==> src/rtl/vec_pkg.sv <==
// Shared mode encoding for the vector reorder pipeline.
// Latency: none (types and constants only). Backpressure: not applicable.
package vec_pkg;

  typedef logic [1:0] mode_t;

  localparam mode_t MODE_PASS   = 2'b00;
  localparam mode_t MODE_BITREV = 2'b01;
  localparam mode_t MODE_GRPREV = 2'b10;
  localparam mode_t MODE_INGRP  = 2'b11;

endpackage

==> src/rtl/vec_reorder.sv <==
// Combinational WIDTH-bit reorder: pass, bit-reverse, group-order reverse, in-group bit-reverse.
// Latency: 0 cycles (pure wiring plus a 4:1 mux).
// Backpressure: none, has no handshake of its own.
module vec_reorder
  import vec_pkg::*;
#(
  parameter int WIDTH = 100,
  parameter int GROUP = 4
) (
  input  logic [WIDTH-1:0] data,
  input  mode_t            mode,
  output logic [WIDTH-1:0] reordered
);

  localparam int N = WIDTH / GROUP;

  if (WIDTH < 2 || (WIDTH % GROUP) != 0) begin : g_bad_params
    $error("vec_reorder: WIDTH must be >= 2 and a multiple of GROUP");
  end

  logic [WIDTH-1:0] bitrev;
  logic [WIDTH-1:0] grprev;
  logic [WIDTH-1:0] ingrp;

  // Bit i sits at offset k inside group g.
  for (genvar g = 0; g < N; g++) begin : g_grp
    for (genvar k = 0; k < GROUP; k++) begin : g_bit
      assign bitrev[g*GROUP+k] = data[WIDTH-1-(g*GROUP+k)];
      assign grprev[g*GROUP+k] = data[(N-1-g)*GROUP+k];
      assign ingrp[g*GROUP+k]  = data[g*GROUP+GROUP-1-k];
    end
  end

  always_comb begin
    reordered = data;
    case (mode)
      MODE_BITREV: reordered = bitrev;
      MODE_GRPREV: reordered = grprev;
      MODE_INGRP:  reordered = ingrp;
      default:     reordered = data;
    endcase
  end

endmodule

==> src/rtl/vec_reverse_pipe.sv <==
// Registered vector reorder stage with transfer counter; out_parity exists when VEC_REVERSE_PARITY_EN is defined.
// Latency: 1 cycle, full throughput with out_ready held high.
// Backpressure: in_ready = !out_valid || out_ready; the held beat is frozen while stalled.
module vec_reverse_pipe
  import vec_pkg::*;
#(
  parameter int WIDTH = 100,
  parameter int GROUP = 4,
  parameter int CNT_W = 16
) (
  input  logic             clk,
  input  logic             rst,
  input  logic             in_valid,
  output logic             in_ready,
  input  logic [WIDTH-1:0] in_data,
  input  mode_t            in_mode,
  output logic             out_valid,
  input  logic             out_ready,
  output logic [WIDTH-1:0] out_data,
  output mode_t            out_mode,
`ifdef VEC_REVERSE_PARITY_EN
  output logic             out_parity,
`endif
  output logic [CNT_W-1:0] xfer_cnt
);

  logic [WIDTH-1:0] reordered;
  logic             accept;
  logic             out_xfer;

  vec_reorder #(
    .WIDTH (WIDTH),
    .GROUP (GROUP)
  ) u_reorder (
    .data      (in_data),
    .mode      (in_mode),
    .reordered (reordered)
  );

  assign in_ready = !out_valid || out_ready;
  assign accept   = in_valid && in_ready;
  assign out_xfer = out_valid && out_ready;

  // A new beat replacing a departing one keeps out_valid high.
  always_ff @(posedge clk) begin
    if (rst) begin
      out_valid <= 1'b0;
      out_data  <= '0;
      out_mode  <= MODE_PASS;
      xfer_cnt  <= '0;
    end else begin
      if (accept) begin
        out_valid <= 1'b1;
        out_data  <= reordered;
        out_mode  <= in_mode;
      end else if (out_xfer) begin
        out_valid <= 1'b0;
      end
      if (out_xfer) begin
        xfer_cnt <= xfer_cnt + CNT_W'(1);
      end
    end
  end

`ifdef VEC_REVERSE_PARITY_EN
  always_ff @(posedge clk) begin
    if (rst) begin
      out_parity <= 1'b0;
    end else if (accept) begin
      out_parity <= ^reordered;
    end
  end
`endif

endmodule
==> config.mk <==
export PLATFORM = asap7
export DESIGN_NAME = vec_reverse_pipe
export DESIGN_NICKNAME = d
export VERILOG_FILES = /design/src/rtl/vec_pkg.sv /design/src/rtl/vec_reorder.sv /design/src/rtl/vec_reverse_pipe.sv
export SDC_FILE = /design/constraint.sdc
export NUM_CORES = 1
export LEC_CHECK = 0
export ABC_CLOCK_PERIOD_IN_PS = 290
export BUFFER_PORTS_ARGS = -buffer_cell BUFx2_ASAP7_75t_R
export CORE_MARGIN = 3
export CORE_UTILIZATION = 56
export CORNER = TC
export DETAILED_ROUTE_END_ITERATION = 6
export HOLD_SLACK_MARGIN = 2.0
export PLACE_DENSITY = 0.81
export SYNTH_ARGS = -nofsm -noshare
export SYNTH_HDL_FRONTEND = slang
export SYNTH_SLANG_ARGS = --single-unit
==> constraint.sdc <==
# times in ps, capacitances in fF
create_clock -name clk -period 290 [get_ports clk]
set_input_delay 43.5 -clock clk [delete_from_list [all_inputs] [get_ports clk]]
set_output_delay 43.5 -clock clk [all_outputs]
set_load 2 [all_outputs]
==> results_dict.tcl, run 1 <==
set metrics [dict create \
    pre_cts_ws_ps 26.5 \
    tritoncts "built" \
    fin_nets 1299 \
    port-buffer-count 225 \
    io_pins 226 \
    die_x_um 20.7 \
    crit_type "reg -> out" \
    multi_input_area_um2 67.9 \
    cap_violations 0 \
    dp_hpwl_mm 2.36 \
    avgSynthCellArea_um2 0.119 \
    rsz0062_at_grt "false" \
    wl_m2_mm 1.03 \
    place_congestion 0.545 \
    fin_ws_ps 13.4 \
    diodes 0 \
    numPlacedInstances 1276 \
    setup_viol 0 \
    yosysWarningCount 1 \
    ant_nets 0 \
    crit_arrival_ps 233 \
    worstPathRequired_ps 247 \
    core.rowCount 53 \
    tns_ps 0 \
    overflow 0 \
    startpoint_type "register" \
    dieArea_um2 427 \
    worst_slew_pin_slew_ps 205 \
    synth_seq_cells 119 \
    period_needed_ps 277 \
    dr_wl_m4_um 453 \
    drive_gt1_share_pct 47.5 \
    relSlewSlack_pct 35.9 \
    finalHoldViolCount 0 \
    htreeDepth 4 \
    grt_pass1_vias 8967 \
    grt_max_degree 140 \
    fillers 1146 \
    min_path_type "in -> reg" \
    drt_iter0_drc 252 \
    drc_errors 0 \
    area_growth_pct 16.9 \
    clk_latency_ps 84 \
    syn_nets 1121 \
    finalClockSkew_ps 6.26 \
    fin_util_pct 67.3 \
    cts_resized 0 \
    power_leakage_nw 117 \
    seq_area_frac_synth_pct 28.8 \
    cts_setup_buffers 0 \
    firstDrtPassIters 4 \
    routed_wl_mm 3.05 \
    power-per-cell-area_nw_per_um2 10800 \
    wl_per_cell_um 2.32 \
    root_buffer "BUFx4" \
    m3WireLength_mm 1.30 \
    via_per_inst 7.36 \
    slew_violations 0 \
    worstPathMaxFanout 7 \
    ir_drop_mv 4.80 \
    grt_pass1_wl_mm 4.68 \
    synth_compound_gate_area_share_pct 42.7 \
    fin_cells 1312 \
    coreArea_um2 209 \
    yosys.area_share.xor_xnor_pct 0.266 \
    start_util_pct 57.6 \
    regArea_um2 34.7 \
    clock_path_buffers 2 \
    status "finished clean" \
    track_usage_pct 8.39 \
    syn_area_um2 121 \
    clk_pin_slew_ps 15 \
    cts.sinks 119 \
    cts_buffers 17 \
    timing.fmax_mhz 3620 \
    dr_total_vias 9656 \
    critPathCaptureType "output pin" \
    synth_comb_area_leader "compound AO/OA/AOI/OAI gates" \
    syn_inst 1015 \
    synth-simple-area-share_pct 13.4 \
    holdWs_ps 7.26 \
    synthAdderAreaFrac_pct 0 \
    die-height_um 20.7 \
    synth_cell_types 27 \
    post-route-period-util_pct 95.4 \
]
[metal layers]
metal	GRT usage, %	vias up
M1	-	3874
M2	16.2	5074
M3	14.8	553
M4	5.91	153
M5	4.62	2
M6	0	0
M7	0	-
[timing repair]
action | 4_1_cts | 5_1_grt
hold buffers | 4 | 0
endpoints found under the setup margin | 0 | 0
hold endpoints to repair | 5 | 0
[worst max-delay path, cell delays in order (launching register included)]
cell	delay (ps)
DFFHQNx1	66
OR2x2	33
BUFx3	25
BUFx2	25
[registers in the layout, indices dropped and copies added (netlist names)]
| name | count |
|---|---|
| out_data | 100 |
| xfer_cnt | 16 |
| out_mode | 2 |
| out_valid | 1 |
[path summary, 6_finish.rpt]
check	startpoint	to	slack, ps	cells after the start
worst max-delay path	out_valid	in_ready	13	3
worst min-delay path	out_ready	xfer_cnt[0]	7	4
worst max register to register	xfer_cnt[3]	xfer_cnt[6]	26	5
worst min register to register	out_data[29]	out_data[29]	59	1
[metrics by stage]
| stage | power [mW] | cell area, µm² |
|---|---|---|
| after floorplan | 0.837 | 121 |
| after global placement | 0.926 | 135 |
| after detailed placement | 0.930 | 135 |
| after CTS | 1.53 | 141 |
| after global routing | 1.57 | 141 |
| final | 1.53 | 141 |
[cells in the final DEF (no fill, tap or decap), drive strengths merged]
cell	Yosys	final
NOR3	1	1
AOI211	61	61
OR4	3	3
OR5	4	4
AND4	1	1
NOR2	8	8
DFFHQN	119	119
AND3	6	6
NAND2	101	101
OAI21	98	98
OR3	8	8
XNOR2	2	2
OA211	235	235
AOI21	1	1
OA21	3	3
AND5	5	5
BUF	96	280
OR2	7	7
INV	203	210
AND2	36	36
AO21	17	17
[report_power, final]
group	internal, mW	switching (mW)	total, mW
sequential	0.531	0.0109	0.542
clock	0.391	0.222	0.613
combinational	0.171	0.201	0.372
total	1.09	0.434	1.53
[layout make-up]
type	count	share of cell area, %
tap	106	2.19
timing repair buffer	255	14.5
inverter	203	6.34
clock buffer	25	3.77
clock inverter	7	0.404
multi-input combinational	597	48.2
sequential	119	24.6
[cell families after synthesis]
| group | count (synthesis) |
|---|---|
| xor gates and xnor gates | 2 |
| DFF | 119 |
| and+or+nand+nor | 180 |
| buffers and inverters | 299 |
| AOI/OAI and AO/OA | 415 |
[Yosys cell counts]
cell      number  area [µm²]
OA211x2      235        27.4
XNOR2x2        2       0.321
BUFx2         76        5.54
AND3x1         6       0.525
NOR3x1         1       0.160
OR5x1          4       0.467
BUFx5          1       0.117
BUFx12f        9        2.36
AO21x1        17        1.49
OA21x2         3       0.306
OAI21x1       98        11.4
OR4x1          3       0.306
AND4x1         1       0.102
INVx1        202        8.84
DFFHQNx1     119        34.7
OR3x1          8       0.700
AOI211x1      61        10.7
OR2x2          7       0.612
AND5x1         5       0.583
BUFx3          8       0.700
BUFx6f         2       0.292
AOI21x1        1       0.117
INVx2          1      0.0583
NAND2x1      101        8.84
NOR2x1         8       0.700
AND2x2        35        3.06
AND2x4         1       0.146
Note: power is estimated with default switching activity, not from simulation.
==> inputs of run 2 (changes only) <==
Settings changed: CORE_UTILIZATION 56 to 50, PLACE_DENSITY 0.81 to 0.74.
==> run 2 against run 1 <==
Net effect:
- first-iteration DRC count fell by 17%
- final cell count increased by 0.38%
- die area is 8.5% higher
- worst setup slack better by 5.1 ps
- sequential power is essentially flat
- register-to-register slack got worse by 8 ps
- global-route usage decreased by 0.46 points
- via count up 0.18%
- critical path type is now reg -> reg
- critical endpoint is now out_data[92]
- largest cell class unchanged
==> results_dict.tcl, run 2 (synthesis gave the netlist of run 1 again) <==
set metrics [dict create \
    status "finished clean" \
    wl_m2_mm 1.07 \
    cts_resized 0 \
    largestRegisters "out_data x100, xfer_cnt x16, out_mode x2" \
    rsz0062_at_grt "false" \
    final_common_cell "OA211x2" \
    worstPathMaxFanout 33 \
    htreeDepth 4 \
    relSlewSlack_pct 55.2 \
    area_growth_pct 17.5 \
    power_leakage_nw 118 \
    final_area_um2 142 \
    port-buffer-count 225 \
    fin_nets 1300 \
    timing.fmax_mhz 3680 \
    root_buffer "BUFx4" \
    grt_pass1_wl_mm 4.69 \
    routed_wl_mm 3.13 \
    grt_pass1_vias 8919 \
    place_congestion 0.549 \
    slew_violations 0 \
    die_x_um 21.5 \
    core.rowCount 56 \
    track_usage_pct 7.93 \
    grt_max_degree 99 \
    diodes 0 \
    final_cell_mix "OA211x2 (235), BUFx2 (229), INVx1 (200), DFFHQNx1 (119), NAND2x1 (101)" \
    numPlacedInstances 1283 \
    setup_viol 0 \
    m3WireLength_mm 1.31 \
    cap_violations 0 \
    clk_latency_ps 82 \
    tns_ps 0 \
    period_needed_ps 272 \
    crit_type "reg -> reg" \
    drc_errors 0 \
    io_pins 226 \
    regMostFlops "out_data" \
    overflow 0 \
    ant_nets 0 \
    crit_arrival_ps 347 \
    drt_iter0_drc 209 \
    critPathCaptureType "register" \
    fin_cells 1317 \
    cts.sinks 119 \
    cts_buffers 17 \
    dp_hpwl_mm 2.41 \
    dr_wl_m4_um 481 \
    drive_gt1_share_pct 47.5 \
    fin_ws_ps 18.5 \
    post-route-period-util_pct 93.6 \
    die-height_um 21.5 \
    worstPathRequired_ps 365 \
    via_per_inst 7.34 \
    startpoint_type "register" \
    power-per-cell-area_nw_per_um2 10800 \
    tritoncts "built" \
    dieArea_um2 463 \
    dr_total_vias 9673 \
    largest_reg_flops 100 \
    finalClockSkew_ps 3.99 \
    ir_drop_mv 3.83 \
    clock_path_buffers 2 \
    clk_pin_slew_ps 14 \
    finalHoldViolCount 0 \
    wl_per_cell_um 2.38 \
    coreArea_um2 234 \
    place_area_um2 136 \
    min_path_type "in -> reg" \
    start_util_pct 51.4 \
    power_mw 1.52 \
    worst_slew_pin_slew_ps 143 \
    pre_cts_ws_ps 29.1 \
    firstDrtPassIters 4 \
]
[run 2: cell types whose count changed in the layout (fill, tap and decap cells not counted), sizes merged]
cell / delta
INV: -4
BUF: +3
[run 2: worst max-delay path, stage by stage (launching register included)]
cell      delay, ps
DFFHQNx1         66
OR2x2            42
AND2x4           43
BUFx24           42
OAI21x1          16
OA211x2          37
[run 2: stage by stage]
stage / utilization [%] / hold WS, ps
after floorplan: - / 53.3
after global placement: 57.9 / 58.5
after detailed placement: 57.9 / 58.8
after CTS: 60.4 / 3.78
after global routing: 60.4 / 4.84
final: 60.4 / 8.32
[run 2: layout make-up]
type                       instances  area (µm²)
fill                            1298        92.7
multi-input combinational        597        67.9
sequential                       119        34.7
timing repair buffer             256        21.0
inverter                         203        8.94
clock buffer                      27        5.53
tap                              112        3.27
clock inverter                     3       0.219
[run 2: where the power goes]
part           switching, mW  internal (mW)  total, mW
Clock                  0.209          0.398      0.606
Sequential            0.0108          0.531      0.542
Combinational          0.202          0.174      0.376
[run 2: per-layer routing]
layer  track usage, %  share of wire (%)
M6                  0                  0
M4               5.46                 15
M7                  0                  0
M2               15.7                 34
M3               13.8                 42
M5               4.41                8.8
[run 2: path summary, 6_finish.rpt]
kind,start,to,slack (ps),depth (start not counted)
min,out_ready,xfer_cnt[0],8,4
min reg2reg,out_data[91],out_data[91],59,1
max reg2reg,out_valid,out_data[92],18,5
max,out_valid,out_data[92],18,5
[run 2: what timing repair did]
action | in CTS | in global routing
hold buffers | 4 | 0
endpoints found under the hold margin | 5 | 0
setup buffers | 0 | 0
